Note: the PDK is modified. The flow below ran on ASAP7 with modified .lib files, in which the cells' delays, pin capacitances and power were randomly rescaled. The results are therefore not those of the original ASAP7. The other PDK files (.lef, .gds, wire RC) are unchanged.

$ cat src/rtl/stall_absorbing_fifo_pkg.sv
// Shared helpers for the stall-absorbing FIFO: almostFull threshold and
// the legality rule for the producer round-trip latency.
package stall_absorbing_fifo_pkg;

  function automatic int unsigned almostFullThreshold(input int unsigned depthLog2,
                                                      input int unsigned pipeLatency);
    return (32'd1 << depthLog2) - pipeLatency;
  endfunction

  // In-flight words must fit below capacity with margin for the output register.
  function automatic bit pipeLatencyLegal(input int unsigned depthLog2,
                                          input int unsigned pipeLatency);
    return (pipeLatency + 32'd2) <= (32'd1 << depthLog2);
  endfunction

endpackage

$ cat src/rtl/stall_absorbing_fifo_if.sv
// Producer-side valid/data plus consumer-side valid/ready bundle of the FIFO.
interface stall_absorbing_fifo_if #(
  parameter int unsigned WIDTH      = 32,
  parameter int unsigned DEPTH_LOG2 = 5
);
  logic                  writeValid;
  logic [WIDTH-1:0]      writeData;
  logic                  almostFull;
  logic                  readValid;
  logic [WIDTH-1:0]      readData;
  logic                  readReady;
  logic [DEPTH_LOG2:0]   count;
  logic                  overflowError;

  modport master (
    output writeValid, writeData, readReady,
    input  almostFull, readValid, readData, count, overflowError
  );

  modport slave (
    input  writeValid, writeData, readReady,
    output almostFull, readValid, readData, count, overflowError
  );
endinterface

$ cat src/rtl/stall_absorbing_fifo_dualport_storage.sv
// Simple dual-port storage array: synchronous write, asynchronous read.
// Kept free of reset and control so it maps onto distributed RAM.
module stall_absorbing_fifo_dualport_storage #(
  parameter int unsigned WIDTH      = 32,
  parameter int unsigned ADDR_WIDTH = 5
) (
  input  logic                  clk,
  input  logic                  writeEnable,
  input  logic [ADDR_WIDTH-1:0] writeAddr,
  input  logic [WIDTH-1:0]      dataIn,
  input  logic [ADDR_WIDTH-1:0] readAddr,
  output logic [WIDTH-1:0]      dataOut
);
  localparam int unsigned DEPTH = 1 << ADDR_WIDTH;

  logic [WIDTH-1:0] mem [DEPTH];

  always_ff @(posedge clk) begin
    if (writeEnable) begin
      mem[writeAddr] <= dataIn;
    end
  end

  assign dataOut = mem[readAddr];
endmodule

$ cat src/rtl/stall_absorbing_fifo.sv
// Absorbs a non-stallable valid/data hyperpipe into a valid/ready stream,
// raising a registered almostFull early enough to cover in-flight writes.
module stall_absorbing_fifo
  import stall_absorbing_fifo_pkg::*;
#(
  parameter int unsigned WIDTH        = 32,
  parameter int unsigned DEPTH_LOG2   = 5,
  parameter int unsigned PIPE_LATENCY = 4
) (
  input logic                  clk,
  input logic                  rst,
  stall_absorbing_fifo_if.slave bus
);
  localparam int unsigned DEPTH     = 1 << DEPTH_LOG2;
  localparam int unsigned PW        = DEPTH_LOG2 + 1;
  localparam int unsigned THRESHOLD = almostFullThreshold(DEPTH_LOG2, PIPE_LATENCY);

  if (!pipeLatencyLegal(DEPTH_LOG2, PIPE_LATENCY)) begin : g_bad_pipe_latency
    $error("stall_absorbing_fifo: PIPE_LATENCY must not exceed DEPTH-2");
  end

  logic [PW-1:0]    wr_ptr;
  logic [PW-1:0]    rd_ptr;
  logic [PW-1:0]    mem_count;
  logic [PW-1:0]    count_q;
  logic [PW-1:0]    count_next;
  logic             read_valid_q;
  logic [WIDTH-1:0] read_data_q;
  logic             almost_full_q;
  logic             overflow_q;
  logic             pop;
  logic             load;
  logic             accept;
  logic [WIDTH-1:0] mem_rd_data;

  // Extra pointer MSB separates full from empty; subtraction wraps naturally.
  always_comb begin
    mem_count  = wr_ptr - rd_ptr;
    pop        = read_valid_q & bus.readReady;
    load       = (mem_count != '0) & (~read_valid_q | pop);
    accept     = bus.writeValid & ((mem_count < PW'(DEPTH)) | load);
    count_next = count_q + PW'(accept) - PW'(pop);
  end

  always_ff @(posedge clk) begin
    if (rst) begin
      wr_ptr        <= '0;
      rd_ptr        <= '0;
      count_q       <= '0;
      read_valid_q  <= 1'b0;
      almost_full_q <= 1'b0;
      overflow_q    <= 1'b0;
    end else begin
      if (accept) begin
        wr_ptr <= wr_ptr + PW'(1);
      end
      if (load) begin
        rd_ptr       <= rd_ptr + PW'(1);
        read_valid_q <= 1'b1;
      end else if (pop) begin
        read_valid_q <= 1'b0;
      end
      count_q       <= count_next;
      almost_full_q <= (count_next >= PW'(THRESHOLD));
      if (bus.writeValid && !accept) begin
        overflow_q <= 1'b1;
      end
    end
  end

  // Output data register carries no reset; readValid qualifies it.
  always_ff @(posedge clk) begin
    if (!rst && load) begin
      read_data_q <= mem_rd_data;
    end
  end

  stall_absorbing_fifo_dualport_storage #(
    .WIDTH      (WIDTH),
    .ADDR_WIDTH (DEPTH_LOG2)
  ) u_storage (
    .clk         (clk),
    .writeEnable (accept & ~rst),
    .writeAddr   (wr_ptr[DEPTH_LOG2-1:0]),
    .dataIn      (bus.writeData),
    .readAddr    (rd_ptr[DEPTH_LOG2-1:0]),
    .dataOut     (mem_rd_data)
  );

  assign bus.readValid     = read_valid_q;
  assign bus.readData      = read_data_q;
  assign bus.count         = count_q;
  assign bus.almostFull    = almost_full_q;
  assign bus.overflowError = overflow_q;
endmodule

$ cat src/flat_wrapper.sv
// flat-port wrapper written by rule: the top's interface ports become plain ports
module stall_absorbing_fifo_flat import stall_absorbing_fifo_pkg::*;
#(
  parameter int unsigned WIDTH        = 32,
  parameter int unsigned DEPTH_LOG2   = 5,
  parameter int unsigned PIPE_LATENCY = 4
)
  (clk, rst, bus_writeValid, bus_writeData, bus_readReady, bus_almostFull, bus_readValid, bus_readData, bus_count, bus_overflowError);
  stall_absorbing_fifo_if #(.WIDTH(WIDTH), .DEPTH_LOG2(DEPTH_LOG2)) bus_i ();
  input logic clk;
  input logic rst;
  input wire logic [$bits(bus_i.writeValid)-1:0] bus_writeValid;
  input wire logic [$bits(bus_i.writeData)-1:0] bus_writeData;
  input wire logic [$bits(bus_i.readReady)-1:0] bus_readReady;
  output wire logic [$bits(bus_i.almostFull)-1:0] bus_almostFull;
  output wire logic [$bits(bus_i.readValid)-1:0] bus_readValid;
  output wire logic [$bits(bus_i.readData)-1:0] bus_readData;
  output wire logic [$bits(bus_i.count)-1:0] bus_count;
  output wire logic [$bits(bus_i.overflowError)-1:0] bus_overflowError;
  assign bus_i.writeValid = bus_writeValid;
  assign bus_i.writeData = bus_writeData;
  assign bus_i.readReady = bus_readReady;
  assign bus_almostFull = bus_i.almostFull;
  assign bus_readValid = bus_i.readValid;
  assign bus_readData = bus_i.readData;
  assign bus_count = bus_i.count;
  assign bus_overflowError = bus_i.overflowError;
  stall_absorbing_fifo #(.WIDTH(WIDTH), .DEPTH_LOG2(DEPTH_LOG2), .PIPE_LATENCY(PIPE_LATENCY)) u_core (.clk(clk), .rst(rst), .bus(bus_i));
endmodule
$ cat config.mk
export PLATFORM = asap7
export DESIGN_NAME = stall_absorbing_fifo_flat
export DESIGN_NICKNAME = d
export VERILOG_FILES = /design/src/rtl/stall_absorbing_fifo_pkg.sv /design/src/rtl/stall_absorbing_fifo_if.sv /design/src/rtl/stall_absorbing_fifo_dualport_storage.sv /design/src/rtl/stall_absorbing_fifo.sv /design/src/flat_wrapper.sv
export SDC_FILE = /design/constraint.sdc
export NUM_CORES = 1
export LEC_CHECK = 0
export ABC_CLOCK_PERIOD_IN_PS = 800
export BUFFER_PORTS_ARGS = -buffer_cell BUFx2_ASAP7_75t_R
export CAP_MARGIN = 40
export CORE_MARGIN = 1
export CORE_UTILIZATION = 55
export CORNER = WC
export CTS_BUF_LIST = BUFx8_ASAP7_75t_R
export DETAILED_ROUTE_END_ITERATION = 12
export PLACE_DENSITY = 0.82
export SETUP_SLACK_MARGIN = 15.0
export SLEW_MARGIN = 20
export SYNTH_ARGS = -nofsm -noshare
export SYNTH_HDL_FRONTEND = slang
export SYNTH_SLANG_ARGS = --single-unit
export TNS_END_PERCENT = 5
export WC_NLDM_LIB_FILES = /design/modified/asap7sc7p5t_AO_RVT_SS_nldm_211120.lib /design/modified/asap7sc7p5t_INVBUF_RVT_SS_nldm_220122.lib /design/modified/asap7sc7p5t_OA_RVT_SS_nldm_211120.lib /design/modified/asap7sc7p5t_SIMPLE_RVT_SS_nldm_211120.lib /design/modified/asap7sc7p5t_SEQ_RVT_SS_nldm_220123.lib
$ cat constraint.sdc
# times in ps, capacitances in fF
create_clock -name clk -period 800 [get_ports clk]
set_clock_uncertainty 5 [all_clocks]
set_input_delay 160 -clock clk [delete_from_list [all_inputs] [get_ports clk]]
set_output_delay 160 -clock clk [all_outputs]
set_load 2 [all_outputs]
$ cat asap7_excerpts/config.mk
# Some lines of asap7/config.mk
# A value set with ?= is a default, which the design's own settings replace.
export DONT_USE_CELLS          = *x1p*_ASAP7* *xp*_ASAP7*
export DONT_USE_CELLS          += SDF* ICG*
export IO_PLACER_H             ?= M4
export IO_PLACER_V             ?= M5
export MIN_ROUTING_LAYER       ?= M2
export MIN_CLK_ROUTING_LAYER   ?= M4
export MAX_ROUTING_LAYER       ?= M7
$ cat asap7_excerpts/tech.lef
# Some lines of asap7/lef/asap7_tech_1x_201209.lef
LAYER M1
  TYPE ROUTING ;
  DIRECTION VERTICAL ;
  PITCH 0.036 ;
  WIDTH 0.018 ;
END M1
LAYER M2
  TYPE ROUTING ;
  DIRECTION HORIZONTAL ;
  WIDTH 0.018 ;
  PITCH 0.045 0.036 ;
END M2
LAYER M3
  TYPE ROUTING ;
  DIRECTION VERTICAL ;
  PITCH 0.036 ;
  WIDTH 0.018 ;
END M3
LAYER M4
  TYPE ROUTING ;
  DIRECTION HORIZONTAL ;
  PITCH 0.048 ;
  WIDTH 0.024 ;
END M4
LAYER M5
  TYPE ROUTING ;
  DIRECTION VERTICAL ;
  PITCH 0.048 ;
  WIDTH 0.024 ;
END M5
LAYER M6
  TYPE ROUTING ;
  DIRECTION HORIZONTAL ;
  PITCH 0.064 ;
  WIDTH 0.032 ;
END M6
LAYER M7
  TYPE ROUTING ;
  DIRECTION VERTICAL ;
  PITCH 0.064 ;
  WIDTH 0.032 ;
  TYPE ROUTING ;
  DIRECTION VERTICAL ;
END M7
# Some lines of asap7/lef/asap7sc7p5t_28_R_1x_220121a.lef
SITE asap7sc7p5t
  CLASS CORE ;
  SIZE 0.054 BY 0.270 ;
END asap7sc7p5t
$ cat asap7_excerpts/setRC.tcl
# Some lines of asap7/setRC.tcl
# kohm/um and fF/um, for estimates until the routed wires are extracted.
set_layer_rc -layer M2 -resistance 4.62311E-02 -capacitance 1.84542E-01
set_layer_rc -layer M3 -resistance 3.63251E-02 -capacitance 1.53955E-01
set_layer_rc -layer M4 -resistance 2.03083E-02 -capacitance 1.89434E-01
set_layer_rc -layer M5 -resistance 1.93005E-02 -capacitance 1.71593E-01
set_layer_rc -layer M6 -resistance 1.18619E-02 -capacitance 1.76146E-01
set_layer_rc -layer M7 -resistance 1.25311E-02 -capacitance 1.47030E-01
set_wire_rc -signal -resistance 3.23151E-02 -capacitance 1.73323E-01
set_wire_rc -clock -resistance 5.13971E-02 -capacitance 1.44549E-01
$ cat asap7_excerpts/modified/cells.lib
/* modified .lib: these are not the original PDK's values */
/* An excerpt, not the whole library; the values are the modified ones that the flow read. Cells:
   for some kinds of gate, the type with the most instances after synthesis (run 1). It also covers
   part of the worst setup path after layout (run 1). Delay tables are given for some arcs of that
   path, cut to the rows and columns near its slews and loads. Of an arc's conditions, only those
   that set its delay on the path are kept. Further tables are examples, with their first few index
   points only. Units and nominal conditions, the same in each file, are given once. Everything else
   is left out. */
/* /design/modified/asap7sc7p5t_AO_RVT_SS_nldm_211120.lib (modified) */
library (asap7sc7p5t_AO_RVT_SS_nldm_211120) {
  delay_model : table_lookup;
  capacitive_load_unit (1,ff);
  leakage_power_unit : "1pW";
  time_unit : "1ps";
  voltage_unit : "1V";
  nom_voltage : 0.63;
  lu_table_template (delay_template_7x7_x1) {
    variable_1 : input_net_transition;
    variable_2 : total_output_net_capacitance;
  }
  power_lut_template (power_template_7x7_x1) {
    variable_1 : input_transition_time;
    variable_2 : total_output_net_capacitance;
  }
  cell (AO21x1_ASAP7_75t_R) {
    area : 0.08748;
    leakage_power () {
      value : 1994.46;
    }
    pin (Y) {
      direction : output;
      function : "(A1 * A2) + (B)";
      timing () {
        related_pin : "A2";
        timing_sense : positive_unate;
        timing_type : combinational;
        cell_rise (delay_template_7x7_x1) {
          index_1 ("20, 40, 80");
          index_2 ("0.72, 1.44");
          values ( \
            "27.1788, 32.0219", \
            "32.3646, 37.2525", \
            "39.3527, 44.3332" \
          );
        }
      }
      internal_power () {
        related_pin : "B";
        when : "(!A1 * !A2)";
        rise_power (power_template_7x7_x1) {
          index_1 ("5, 10, 20");
          index_2 ("0.72, 1.44");
          values ( \
            "0.0941268, 0.0972146", \
            "0.0914003, 0.0946076", \
            "0.0863873, 0.0892251" \
          );
        }
      }
    }
    pin (A1) {
      direction : input;
      capacitance : 0.45791;
    }
    pin (A2) {
      direction : input;
      capacitance : 0.470144;
    }
    pin (B) {
      direction : input;
      capacitance : 0.470935;
    }
  }
}
/* /design/modified/asap7sc7p5t_INVBUF_RVT_SS_nldm_220122.lib (modified) */
library (asap7sc7p5t_INVBUF_RVT_SS_nldm_211120) {
  lu_table_template (delay_template_7x7_x1) {
    variable_1 : input_net_transition;
    variable_2 : total_output_net_capacitance;
  }
  cell (BUFx2_ASAP7_75t_R) {
    area : 0.0729;
    leakage_power () {
      value : 4318.71;
    }
    pin (Y) {
      direction : output;
      function : "A";
    }
    pin (A) {
      direction : input;
      capacitance : 0.501435;
    }
  }
  cell (BUFx3_ASAP7_75t_R) {
    area : 0.08748;
    pin (Y) {
      direction : output;
      function : "A";
      timing () {
        related_pin : "A";
        timing_sense : positive_unate;
        timing_type : combinational;
        cell_rise (delay_template_7x7_x1) {
          index_1 ("80, 160, 320");
          index_2 ("5.76, 11.52");
          values ( \
            "65.1888, 80.4722", \
            "82.1036, 97.3216", \
            "105.276, 120.806" \
          );
        }
      }
    }
    pin (A) {
      direction : input;
      capacitance : 0.58183;
    }
  }
  cell (INVx1_ASAP7_75t_R) {
    area : 0.04374;
    leakage_power () {
      value : 1520.39;
    }
    pin (Y) {
      direction : output;
      function : "!A";
      timing () {
        related_pin : "A";
        timing_sense : negative_unate;
        timing_type : combinational;
        cell_rise (delay_template_7x7_x1) {
          index_1 ("5, 10");
          index_2 ("0.72, 1.44");
          values ( \
            "10.2341, 15.062", \
            "12.0567, 16.9179" \
          );
        }
      }
    }
    pin (A) {
      direction : input;
      capacitance : 0.555615;
    }
  }
}
/* /design/modified/asap7sc7p5t_OA_RVT_SS_nldm_211120.lib (modified) */
library (asap7sc7p5t_OA_RVT_SS_nldm_211120) {
  lu_table_template (delay_template_7x7_x1) {
    variable_1 : input_net_transition;
    variable_2 : total_output_net_capacitance;
  }
  cell (OA211x2_ASAP7_75t_R) {
    area : 0.11664;
    leakage_power () {
      value : 3569.1;
    }
    pin (Y) {
      direction : output;
      function : "(A1 * B * C) + (A2 * B * C)";
      timing () {
        related_pin : "B";
        timing_sense : positive_unate;
        timing_type : combinational;
        when : "(A1 * A2 * C)";
        cell_fall (delay_template_7x7_x1) {
          index_1 ("20, 40, 80");
          index_2 ("1.44, 2.88, 5.76");
          values ( \
            "67.9344, 75.2772, 86.8022", \
            "76.2232, 83.561, 95.1417", \
            "94.1607, 101.305, 112.825" \
          );
        }
      }
    }
    pin (A1) {
      direction : input;
      capacitance : 0.443468;
    }
    pin (A2) {
      direction : input;
      capacitance : 0.471775;
    }
    pin (B) {
      direction : input;
      capacitance : 0.357643;
    }
    pin (C) {
      direction : input;
      capacitance : 0.367653;
    }
  }
}
/* /design/modified/asap7sc7p5t_SIMPLE_RVT_SS_nldm_211120.lib (modified) */
library (asap7sc7p5t_SIMPLE_RVT_SS_nldm_211120) {
  lu_table_template (delay_template_7x7_x1) {
    variable_1 : input_net_transition;
    variable_2 : total_output_net_capacitance;
  }
  power_lut_template (power_template_7x7_x1) {
    variable_1 : input_transition_time;
    variable_2 : total_output_net_capacitance;
  }
  cell (AND3x1_ASAP7_75t_R) {
    area : 0.08748;
    leakage_power () {
      value : 2276.78;
    }
    pin (Y) {
      direction : output;
      function : "(A * B * C)";
      timing () {
        related_pin : "A";
        timing_sense : positive_unate;
        timing_type : combinational;
        cell_rise (delay_template_7x7_x1) {
          index_1 ("5, 10");
          index_2 ("0.72, 1.44, 2.88");
          values ( \
            "21.3596, 25.2452, 31.9862", \
            "22.1658, 26.0286, 32.7888" \
          );
        }
      }
    }
    pin (A) {
      direction : input;
      capacitance : 0.493801;
    }
    pin (B) {
      direction : input;
      capacitance : 0.46002;
    }
    pin (C) {
      direction : input;
      capacitance : 0.459309;
    }
  }
  cell (FAx1_ASAP7_75t_R) {
    area : 0.20412;
    leakage_power () {
      value : 3218.96;
    }
    pin (CON) {
      direction : output;
      function : "(!A * !B) + (!A * !CI) + (!B * !CI)";
      timing () {
        related_pin : "A";
        timing_sense : negative_unate;
        timing_type : combinational;
        cell_rise (delay_template_7x7_x1) {
          index_1 ("5, 10, 20");
          index_2 ("0.72, 1.44");
          values ( \
            "35.6996, 47.1203", \
            "37.785, 49.2406", \
            "41.4685, 52.9648" \
          );
        }
      }
    }
    pin (SN) {
      direction : output;
      function : "(A * B * !CI) + (A * !B * CI) + (!A * B * CI) + (!A * !B * !CI)";
    }
    pin (A) {
      direction : input;
      capacitance : 1.71505;
    }
    pin (B) {
      direction : input;
      capacitance : 1.87657;
    }
    pin (CI) {
      direction : input;
      capacitance : 1.42402;
    }
  }
  cell (NAND2x1_ASAP7_75t_R) {
    area : 0.08748;
    leakage_power () {
      value : 2294.78;
    }
    pin (Y) {
      direction : output;
      function : "(!A) + (!B)";
      timing () {
        related_pin : "A";
        timing_sense : negative_unate;
        timing_type : combinational;
        cell_rise (delay_template_7x7_x1) {
          index_1 ("5, 10");
          index_2 ("0.72, 1.44");
          values ( \
            "10.2654, 13.5204", \
            "11.393, 14.676" \
          );
        }
      }
    }
    pin (A) {
      direction : input;
      capacitance : 1.25786;
    }
    pin (B) {
      direction : input;
      capacitance : 1.25724;
    }
  }
  cell (NOR2x1_ASAP7_75t_R) {
    area : 0.08748;
    leakage_power () {
      value : 1582.46;
    }
    pin (Y) {
      direction : output;
      function : "(!A * !B)";
      internal_power () {
        related_pin : "B";
        rise_power (power_template_7x7_x1) {
          index_1 ("5, 10, 20");
          index_2 ("0.72, 1.44");
          values ( \
            "0.152204, 0.154419", \
            "0.148123, 0.15078", \
            "0.144831, 0.146992" \
          );
        }
      }
    }
    pin (A) {
      direction : input;
      capacitance : 1.11884;
    }
    pin (B) {
      direction : input;
      capacitance : 1.13723;
    }
  }
  cell (NOR2x2_ASAP7_75t_R) {
    area : 0.1458;
    pin (Y) {
      direction : output;
      function : "(!A * !B)";
      timing () {
        related_pin : "B";
        timing_sense : negative_unate;
        timing_type : combinational;
        cell_rise (delay_template_7x7_x1) {
          index_1 ("10, 20, 40, 80");
          index_2 ("11.52, 23.04");
          values ( \
            "34.3046, 61.3994", \
            "36.4617, 63.5414", \
            "41.1965, 68.3053", \
            "50.641, 77.8709" \
          );
        }
      }
    }
    pin (A) {
      direction : input;
      capacitance : 2.15405;
    }
    pin (B) {
      direction : input;
      capacitance : 2.29339;
    }
  }
  cell (OR3x1_ASAP7_75t_R) {
    area : 0.08748;
    leakage_power () {
      value : 1778.58;
    }
    pin (Y) {
      direction : output;
      function : "(A) + (B) + (C)";
    }
    pin (A) {
      direction : input;
      capacitance : 0.576638;
    }
    pin (B) {
      direction : input;
      capacitance : 0.536448;
    }
    pin (C) {
      direction : input;
      capacitance : 0.536995;
    }
  }
  cell (OR5x1_ASAP7_75t_R) {
    area : 0.11664;
    pin (Y) {
      direction : output;
      function : "(A) + (B) + (C) + (D) + (E)";
      timing () {
        related_pin : "D";
        timing_sense : positive_unate;
        timing_type : combinational;
        cell_fall (delay_template_7x7_x1) {
          index_1 ("10, 20, 40, 80");
          index_2 ("2.88, 5.76");
          values ( \
            "94.2721, 113.444", \
            "96.3498, 115.492", \
            "99.8248, 118.98", \
            "105.806, 124.945" \
          );
        }
      }
    }
    pin (A) {
      direction : input;
      capacitance : 0.507211;
    }
    pin (B) {
      direction : input;
      capacitance : 0.456476;
    }
    pin (C) {
      direction : input;
      capacitance : 0.454854;
    }
    pin (D) {
      direction : input;
      capacitance : 0.456198;
    }
    pin (E) {
      direction : input;
      capacitance : 0.495254;
    }
  }
  cell (XNOR2x2_ASAP7_75t_R) {
    area : 0.16038;
    leakage_power () {
      value : 4591.94;
    }
    pin (Y) {
      direction : output;
      function : "(A * B) + (!A * !B)";
    }
    pin (A) {
      direction : input;
      capacitance : 0.920235;
    }
    pin (B) {
      direction : input;
      capacitance : 0.875967;
    }
  }
  cell (XOR2x2_ASAP7_75t_R) {
    area : 0.16038;
    pin (Y) {
      direction : output;
      function : "(A * !B) + (!A * B)";
      timing () {
        related_pin : "B";
        timing_sense : positive_unate;
        timing_type : combinational;
        when : "!A";
        cell_fall (delay_template_7x7_x1) {
          index_1 ("40, 80");
          index_2 ("2.88, 5.76");
          values ( \
            "41.8882, 48.8162", \
            "48.6367, 55.6474" \
          );
        }
      }
    }
    pin (A) {
      direction : input;
      capacitance : 0.8642;
    }
    pin (B) {
      direction : input;
      capacitance : 0.919179;
    }
  }
}
/* /design/modified/asap7sc7p5t_SEQ_RVT_SS_nldm_220123.lib (modified) */
library (asap7sc7p5t_SEQ_RVT_SS_nldm_220123) {
  lu_table_template (delay_template_7x7) {
    variable_1 : input_net_transition;
    variable_2 : total_output_net_capacitance;
  }
  power_lut_template (passive_power_template_7x1) {
    variable_1 : input_transition_time;
  }
  cell (DFFHQNx1_ASAP7_75t_R) {
    area : 0.2916;
    leakage_power () {
      value : 5289.04;
    }
    pin (QN) {
      direction : output;
      function : "IQN";
    }
    pin (CLK) {
      direction : input;
      capacitance : 0.562764;
      internal_power () {
        when : "(!D * !QN)";
        fall_power (passive_power_template_7x1) {
          index_1 ("5, 10, 20");
          values ( \
            "0.383607, 0.381819, 0.378337" \
          );
        }
      }
    }
    pin (D) {
      direction : input;
      capacitance : 0.661155;
    }
    ff (IQN,IQNN) {
      clocked_on : "CLK";
      next_state : "!D";
    }
  }
  cell (DFFHQNx3_ASAP7_75t_R) {
    area : 0.32076;
    pin (QN) {
      direction : output;
      function : "IQN";
      timing () {
        related_pin : "CLK";
        timing_sense : non_unate;
        timing_type : rising_edge;
        cell_fall (delay_template_7x7) {
          index_1 ("20, 40");
          index_2 ("1.44, 2.88, 5.76");
          values ( \
            "113.341, 121.559, 134.756", \
            "120.691, 128.926, 142.11" \
          );
        }
      }
    }
    pin (CLK) {
      direction : input;
      capacitance : 0.563817;
    }
    pin (D) {
      direction : input;
      capacitance : 0.66155;
    }
    ff (IQN,IQNN) {
      clocked_on : "CLK";
      next_state : "!D";
    }
  }
}
# results with the modified .lib
[The excerpt's cells in the synthesized netlist (run 1)]
Cells by type
  DFFHQNx1: count 1077, area of all instances 314.053 µm²
  AO21x1: count 970, area of all instances 84.856 µm²
  NOR2x1: count 900, area of all instances 78.732 µm²
  NAND2x1: count 649, area of all instances 56.775 µm²
  INVx1: count 539, area of all instances 23.576 µm²
  OA211x2: count 515, area of all instances 60.070 µm²
  BUFx2: count 430, area of all instances 31.347 µm²
  OR3x1: count 307, area of all instances 26.856 µm²
  AND3x1: count 110, area of all instances 9.623 µm²
  BUFx3: count 76, area of all instances 6.648 µm²
  NOR2x2: count 27, area of all instances 3.937 µm²
  XNOR2x2: count 12, area of all instances 1.925 µm²
  OR5x1: count 5, area of all instances 0.583 µm²
  XOR2x2: count 3, area of all instances 0.481 µm²
  FAx1: count 1, area of all instances 0.204 µm²
  types not in the excerpt (21): count 316, area of all instances 35.196 µm²
  total: count 5937, area of all instances 734.861 µm²

[Worst setup path after layout (run 1), arc by arc]
With extracted wires. A load is pins plus wire; the timer also models wire resistance, so a delay can differ from the table's value at that load.
Launch
  path kind: register -> register
  launch clock arrival: 188.1 ps
Arcs
  DFFHQNx3: pins CLK->QN, edge in and out rise->fall, wire delay to the input 0.0 ps, input transition 26.5 ps, fanout 5, load capacitance 5.43 fF, cell delay 135.5 ps, output arrival 323.6 ps
  XOR2x2: pins B->Y, edge in and out fall->fall, wire delay to the input 0.3 ps, input transition 67.2 ps, fanout 3, load capacitance 2.92 fF, cell delay 46.4 ps, output arrival 370.3 ps
  OR2x6: pins A->Y, edge in and out fall->fall, wire delay to the input 0.3 ps, input transition 21.0 ps, fanout 5, load capacitance 4.42 fF, cell delay 47.7 ps, output arrival 418.3 ps
  OA211x2: pins B->Y, edge in and out fall->fall, wire delay to the input 0.5 ps, input transition 22.3 ps, fanout 2, load capacitance 1.18 fF, cell delay 67.5 ps, output arrival 486.3 ps
  AO21x2: pins B->Y, edge in and out fall->fall, wire delay to the input 0.1 ps, input transition 26.7 ps, fanout 4, load capacitance 3.38 fF, cell delay 46.9 ps, output arrival 533.3 ps
  BUFx2: pins A->Y, edge in and out fall->fall, wire delay to the input 0.4 ps, input transition 27.5 ps, fanout 4, load capacitance 2.37 fF, cell delay 46.2 ps, output arrival 579.8 ps
  OR5x1: pins D->Y, edge in and out fall->fall, wire delay to the input 0.3 ps, input transition 23.8 ps, fanout 5, load capacitance 4.20 fF, cell delay 105.5 ps, output arrival 685.6 ps
  BUFx6f: pins A->Y, edge in and out fall->fall, wire delay to the input 0.8 ps, input transition 69.0 ps, fanout 4, load capacitance 9.20 fF, cell delay 60.0 ps, output arrival 746.3 ps
  NOR2x2: pins B->Y, edge in and out fall->rise, wire delay to the input 0.4 ps, input transition 30.4 ps, fanout 12, load capacitance 19.94 fF, cell delay 56.1 ps, output arrival 802.9 ps
  BUFx3: pins A->Y, edge in and out rise->rise, wire delay to the input 6.0 ps, input transition 126.5 ps, fanout 10, load capacitance 9.14 fF, cell delay 83.6 ps, output arrival 892.4 ps
  AO21x1: pins A2->Y, edge in and out rise->rise, wire delay to the input 0.9 ps, input transition 63.7 ps, fanout 1, load capacitance 0.89 fF, cell delay 37.6 ps, output arrival 931.0 ps
At the end point
  arrival time: 931.1 ps
  data required time: 955.7 ps
  slack: 24.6 ps

# results with the modified .lib
==> results of run 1 <==
final cells by class:
| type | instances | area, µm² | share of cell area [%] |
|---|---|---|---|
| inverters | 540 | 23.8 | 3.12 |
| clock buffers | 150 | 26.2 | 3.44 |
| flip-flops and latches | 1077 | 314 | 41.2 |
| multi-input cells | 3779 | 353 | 46.3 |
| well taps | 338 | 9.86 | 1.29 |
| repair buffers | 292 | 30.9 | 4.05 |
| clock inverters | 87 | 4.69 | 0.616 |
timing repair:
| action | in CTS | in global routing |
|---|---|---|
| endpoints found under the setup margin | 0 | 0 |
| hold endpoints to repair | 2 | 0 |
| hold buffers | 1 | 0 |
placed cells by master (no fill, tap or decap), types with 2 or more instances in the layout:
cell,instances
XNOR2x2,12
BUFx8,150
INVx5,3
OR3x1,307
BUFx16f,4
AO21x1,970
OR4x1,2
OR2x2,39
BUFx5,37
DFFHQNx3,5
OA21x2,133
AND4x1,3
NAND2x1,649
BUFx2,129
BUFx12f,2
INVx2,15
AND3x1,110
BUFx6f,83
OA211x2,515
DFFHQNx1,1072
NOR3x1,2
INVx1,592
OAI21x1,38
INVx3,13
AND2x2,44
NOR2x1,900
AOI21x1,6
AOI22x1,4
NOR2x2,27
XOR2x2,3
BUFx3,37
OR5x1,5
INVx6,3
registers in the layout (all words and copies together) (netlist names):
register	count
u_core.bus.readData	32
u_core.bus.almostFull	1
u_core.rd_ptr	6
u_core.bus.count	6
u_core.bus.readValid	1
u_core.wr_ptr	6
u_core.u_storage.mem	1024
u_core.bus.overflowError	1
report_power, final:
part | switching, mW | internal [mW]
clock | 0.512 | 0.549
combinational | 0.619 | 0.893
sequential | 0.153 | 1.28
through the flow:
step	hold WS, ps	worst slack (ps)	total power, mW
final	40.6	24.6	4.02
after CTS	23.2	34.4	3.99
after floorplan	86.5	77.2	2.81
after global placement	88.1	24.4	2.95
after detailed placement	88.2	20.6	2.96
after global routing	19.5	19.6	4.13
per-layer routing:
| layer | GRT usage (%) | up-vias | wire (µm) |
|---|---|---|---|
| M3 | 25.3 | 3294 | 7550 |
| M1 | - | 19300 | - |
| M7 | 0 | - | 0 |
| M2 | 29.9 | 27000 | 5610 |
| M5 | 2.38 | 7 | 373 |
| M4 | 2.69 | 335 | 2070 |
| M6 | 0 | 0 | 13 |
kinds of logic after synthesis:
group	after synthesis	synth area share, %
xor+xnor	15	0.327
fa+ha+maj	1	0.0278
simple gates	2089	25.1
flops	1077	42.7
buf+inv	1081	9.23
compound gates	1674	22.5
worst max path at each step:
stage / slack [ps] / end
after global placement: 24 / u_core.u_storage.mem[1][6]
after global routing: 20 / u_core.bus.readData[23]
final: 25 / u_core.u_storage.mem[1][21]
after CTS: 34 / u_core.u_storage.mem[1][21]
after detailed placement: 21 / u_core.u_storage.mem[1][6]
after floorplan: 77 / u_core.bus.almostFull
critical path: stages (launching register included):
cell and delay, ps:
DFFHQNx3 135, XOR2x2 46, OR2x6 48, OA211x2 68
AO21x2 47, BUFx2 46, OR5x1 105, BUFx6f 60
NOR2x2 56, BUFx3 84, AO21x1 38
==> results_dict.tcl, run 1 <==
set metrics [dict create \
    vias 49900 \
    clkTransAtPathRegs_ps 27 \
    yosysTopAreaCellShare_pct 42.7 \
    finish.utilization_pct 57.3 \
    rows 135 \
    worstReg2RegStart "u_core.rd_ptr[4]" \
    yosysUniqueCellTypes 36 \
    cts_root_buf "BUFx8" \
    cap_violations 0 \
    core_um2 1330 \
    route.antenna.remaining_nets 0 \
    peakVddDrop_mv 2.01 \
    hold_depth 3 \
    cts_buffer_depth 3 \
    drtIter0Drc 1164 \
    cp-end-kind "register" \
    drt_first_pass_iters 4 \
    hold_viol 0 \
    grt_setup_unrepaired "false" \
    reg2regPathDepth 10 \
    cp_data_required_time_ps 956 \
    grt_usage_pct 12.4 \
    layout-drive-gt1-share_pct 21.3 \
    max-slew-margin-rel_pct 19.1 \
    arrival_ps 931 \
    fp.dieH_um 38.6 \
    synth_most_common_cell "DFFHQNx1" \
    status "finished, final reports clean" \
    grt_pass1_wl_mm 23.6 \
    hold_path.class "in2reg" \
    place_area_um2 730 \
    syn_area_per_cell_um2 0.124 \
    place_congestion 0.570 \
    dpl.hpwl_mm 9.59 \
    hp-start "bus_writeValid" \
    clk_latency_ps 189 \
    synth_ff_type "DFFHQNx1" \
    htreeDepth 4 \
    synth_common_cells "DFFHQNx1 (1077), AO21x1 (970), NOR2x1 (900), NAND2x1 (649), INVx1 (539)" \
    r2r_setup_slack_ps 25 \
    routed_wl_mm 15.6 \
    via_per_inst 7.97 \
    min_period_ps 775 \
    ios 77 \
    min_to "u_core.bus.overflowError" \
    clock_sinks 1077 \
    diodes 0 \
    post_cts.repair.setup_buffers 0 \
    drc 0 \
    final-setup-viol-count 0 \
    finalCritPeriodShare_pct 96.9 \
    ys_async_sr_fraction_pct 0 \
    critical_path_class "reg2reg" \
    fin_area_um2 763 \
    syn_to_final_growth_pct 3.78 \
    ys_warn_count 1 \
    ys_top_cells_by_area "DFFHQNx1 (43%), AO21x1 (12%), NOR2x1 (11%), OA211x2 (8.2%), NAND2x1 (7.7%)" \
    yosysTopAreaCell "DFFHQNx1" \
    layoutNonFillerInstCount 6263 \
    die-area_um2 1490 \
    startpoint "u_core.rd_ptr[4]" \
    ys_ff_latch 1077 \
    path_max_fanout 12 \
    reg2reg_to "u_core.u_storage.mem[1][21]" \
    nNetsFinal 5872 \
    start_kind "register" \
    finalMaxSlewViolations 0 \
    grt_pass1_vias 44000 \
    max_freq_mhz 1290 \
    post_drt_wl_per_cell_um 2.49 \
    leakagePower_nw 15200 \
    cts_buffers 145 \
    die_w_um 38.6 \
    netlist_area_um2 735 \
    synthesis.nets 5974 \
    dp.cells 6019 \
    cts_tree "built" \
    ys_seq_area_share_pct 42.7 \
    io_buffers 76 \
    grt_overflow 0 \
    tns_ps 0 \
    start_util_pct 55.2 \
    synthCells 5937 \
    grt_max_degree 83 \
    p_per_area_nw_per_um2 5270 \
    tightest_slew_ps 259 \
    fill_cells 6373 \
    post_cts_resized 0 \
]
Note: power is estimated with default switching activity, not from simulation.
==> run 2, diff against run 1 <==
--- a/config.mk
+++ b/config.mk
@@ -5,7 +5,7 @@
 export SDC_FILE = /design/constraint.sdc
 export NUM_CORES = 1
 export LEC_CHECK = 0
-export ABC_CLOCK_PERIOD_IN_PS = 800
+export ABC_CLOCK_PERIOD_IN_PS = 885
 export BUFFER_PORTS_ARGS = -buffer_cell BUFx2_ASAP7_75t_R
 export CAP_MARGIN = 40
 export CORE_MARGIN = 1
@@ -19,5 +19,4 @@
 export SYNTH_ARGS = -nofsm -noshare
 export SYNTH_HDL_FRONTEND = slang
 export SYNTH_SLANG_ARGS = --single-unit
-export TNS_END_PERCENT = 5
 export WC_NLDM_LIB_FILES = /design/modified/asap7sc7p5t_AO_RVT_SS_nldm_211120.lib /design/modified/asap7sc7p5t_INVBUF_RVT_SS_nldm_220122.lib /design/modified/asap7sc7p5t_OA_RVT_SS_nldm_211120.lib /design/modified/asap7sc7p5t_SIMPLE_RVT_SS_nldm_211120.lib /design/modified/asap7sc7p5t_SEQ_RVT_SS_nldm_220123.lib
==> constraint.sdc (replaced) <==
# times in ps, capacitances in fF
create_clock -name clk -period 885 [get_ports clk]
set_clock_uncertainty 5 [all_clocks]
set_input_delay 177 -clock clk [delete_from_list [all_inputs] [get_ports clk]]
set_output_delay 177 -clock clk [all_outputs]
set_load 2 [all_outputs]
# results with the modified .lib
==> run 2 against run 1 <==
Against the previous run:
- utilization down 0.25 points
- clock power shrank 9.6%
- combinational power shrank 9.9%
- final area fell by 0.44%
- die area unchanged
- critical path depth down 1
- sequential cell count stayed put
- critical path type unchanged
- largest cell class unchanged
==> results_dict.tcl, run 2 (synthesis gave the netlist of run 1 again) <==
set metrics [dict create \
    status "finished, final reports clean" \
    post_drt_wl_per_cell_um 2.51 \
    max-slew-margin-rel_pct 19.5 \
    drtIter0Drc 1239 \
    htreeDepth 4 \
    grt_pass1_vias 44300 \
    clock_sinks 1077 \
    clk_latency_ps 191 \
    leakagePower_nw 14900 \
    rows 135 \
    drc 0 \
    p_int_mw 2.45 \
    max_freq_mhz 1190 \
    largest-register "u_core.u_storage.mem" \
    finalCritPeriodShare_pct 94.6 \
    critical_path_class "reg2reg" \
    routed_wl_mm 15.6 \
    start_util_pct 55.2 \
    p_clk_share_pct 26.4 \
    layout-drive-gt1-share_pct 20.7 \
    dp.cells 5978 \
    switching_power_mw 1.16 \
    post_cts.repair.setup_buffers 0 \
    largest_register_ffs 1024 \
    layout_common_cells "DFFHQNx1 (1072), AO21x1 (970), NOR2x1 (900)" \
    ios 77 \
    pwr-share-comb_pct 37.8 \
    hold_path.class "in2reg" \
    diodes 0 \
    cts_root_buf "BUFx8" \
    vias 49800 \
    cts_buffer_depth 3 \
    grt_max_degree 88 \
    layout_commonest_cell "DFFHQNx1" \
    cap_violations 0 \
    fp.dieH_um 38.6 \
    place_area_um2 726 \
    syn_to_final_growth_pct 3.32 \
    grt_usage_pct 12.3 \
    finish.utilization_pct 57.1 \
    pwr-share-seq_pct 35.8 \
    via_per_inst 8.00 \
    peakVddDrop_mv 1.86 \
    die-area_um2 1490 \
    nNetsFinal 5831 \
    postCtsHoldBufs 0 \
    place_congestion 0.574 \
    tns_ps 0 \
    tightest_slew_ps 258 \
    fin_area_um2 759 \
    clkTransAtPathRegs_ps 28 \
    hold_viol 0 \
    cp_data_required_time_ps 1040 \
    p_per_area_nw_per_um2 4780 \
    cts_tree "built" \
    final-setup-viol-count 0 \
    grt_overflow 0 \
    path_max_fanout 28 \
    grt_pass1_wl_mm 23.7 \
    layoutNonFillerInstCount 6232 \
    arrival_ps 992 \
    switching_share_pct 32.0 \
    start_kind "register" \
    route.antenna.remaining_nets 0 \
    power_mw 3.63 \
    cp-end-kind "register" \
    grt_setup_unrepaired "false" \
    dpl.hpwl_mm 9.43 \
    io_buffers 76 \
    min_period_ps 837 \
    post_cts_resized 0 \
    cts_buffers 144 \
    finalMaxSlewViolations 0 \
    core_um2 1330 \
    die_w_um 38.6 \
    drt_first_pass_iters 4 \
]
-- run 2: cell count changes in the layout (fill, tap and decap cells not counted), sizes merged --
| cell | before | now |
|---|---|---|
| INV | 627 | 637 |
| BUF | 442 | 400 |
| CKINVDC | 0 | 1 |
-- run 2: power groups by stage --
stage               sequential (mW)  combinational, mW  clock, mW
floorplan                      1.31               1.23          0
global placement               1.33               1.33          0
detailed placement             1.33               1.34          0
CTS                            1.30               1.35      0.957
global route                   1.31               1.42      0.998
finish                         1.30               1.37      0.958
-- run 2: final timing paths --
path | endpoint | from | slack (ps) | depth (start not counted)
max | u_core.u_storage.mem[14][24] | u_core.wr_ptr[2] | 48 | 9
min | u_core.rd_ptr[3] | rst | 31 | 2
max reg2reg | u_core.u_storage.mem[14][24] | u_core.wr_ptr[2] | 48 | 9
min reg2reg | u_core.bus.readData[20] | u_core.bus.readData[20] | 88 | 2
-- run 2: stage by stage --
step | hold WS, ps | setup WS [ps]
after floorplan | 86.5 | 151
after global placement | 88.1 | 69.8
after detailed placement | 88.1 | 58.2
after CTS | 14.0 | 70.7
after global routing | 8.90 | 24.5
final | 31.1 | 47.9
-- run 2: layer usage --
metal / vias up / global-route usage, % / wire (µm) / part of all wire, %
M2: 27000 / 29.6 / 5540 / 35
M1: 19200 / - / - / -
M5: 0 / 2.20 / 323 / 2.1
M7: - / 0 / 0 / 0
M3: 3362 / 25.2 / 7580 / 49
M4: 313 / 3.01 / 2180 / 14
M6: 0 / 0 / 0 / 0
-- run 2: layout make-up --
| type | count | area, µm² |
|---|---|---|
| Clock buffer | 148 | 25.9 |
| Clock inverter | 98 | 5.39 |
| Fill cell | 6305 | 571 |
| Inverter | 540 | 23.8 |
| Multi-Input combinational cell | 3779 | 353 |
| Sequential cell | 1077 | 314 |
| Tap cell | 338 | 9.86 |
| Timing Repair Buffer | 252 | 27.1 |
-- run 2: worst max-delay path: stages (launching register included) --
cell and delay, ps:
DFFHQNx1 146, INVx1 66, AOI22x1 39, AOI221x1 52, OAI21x1 84, OR5x1 62
BUFx3 72, OR2x2 61, BUFx3 113, OA21x2 81
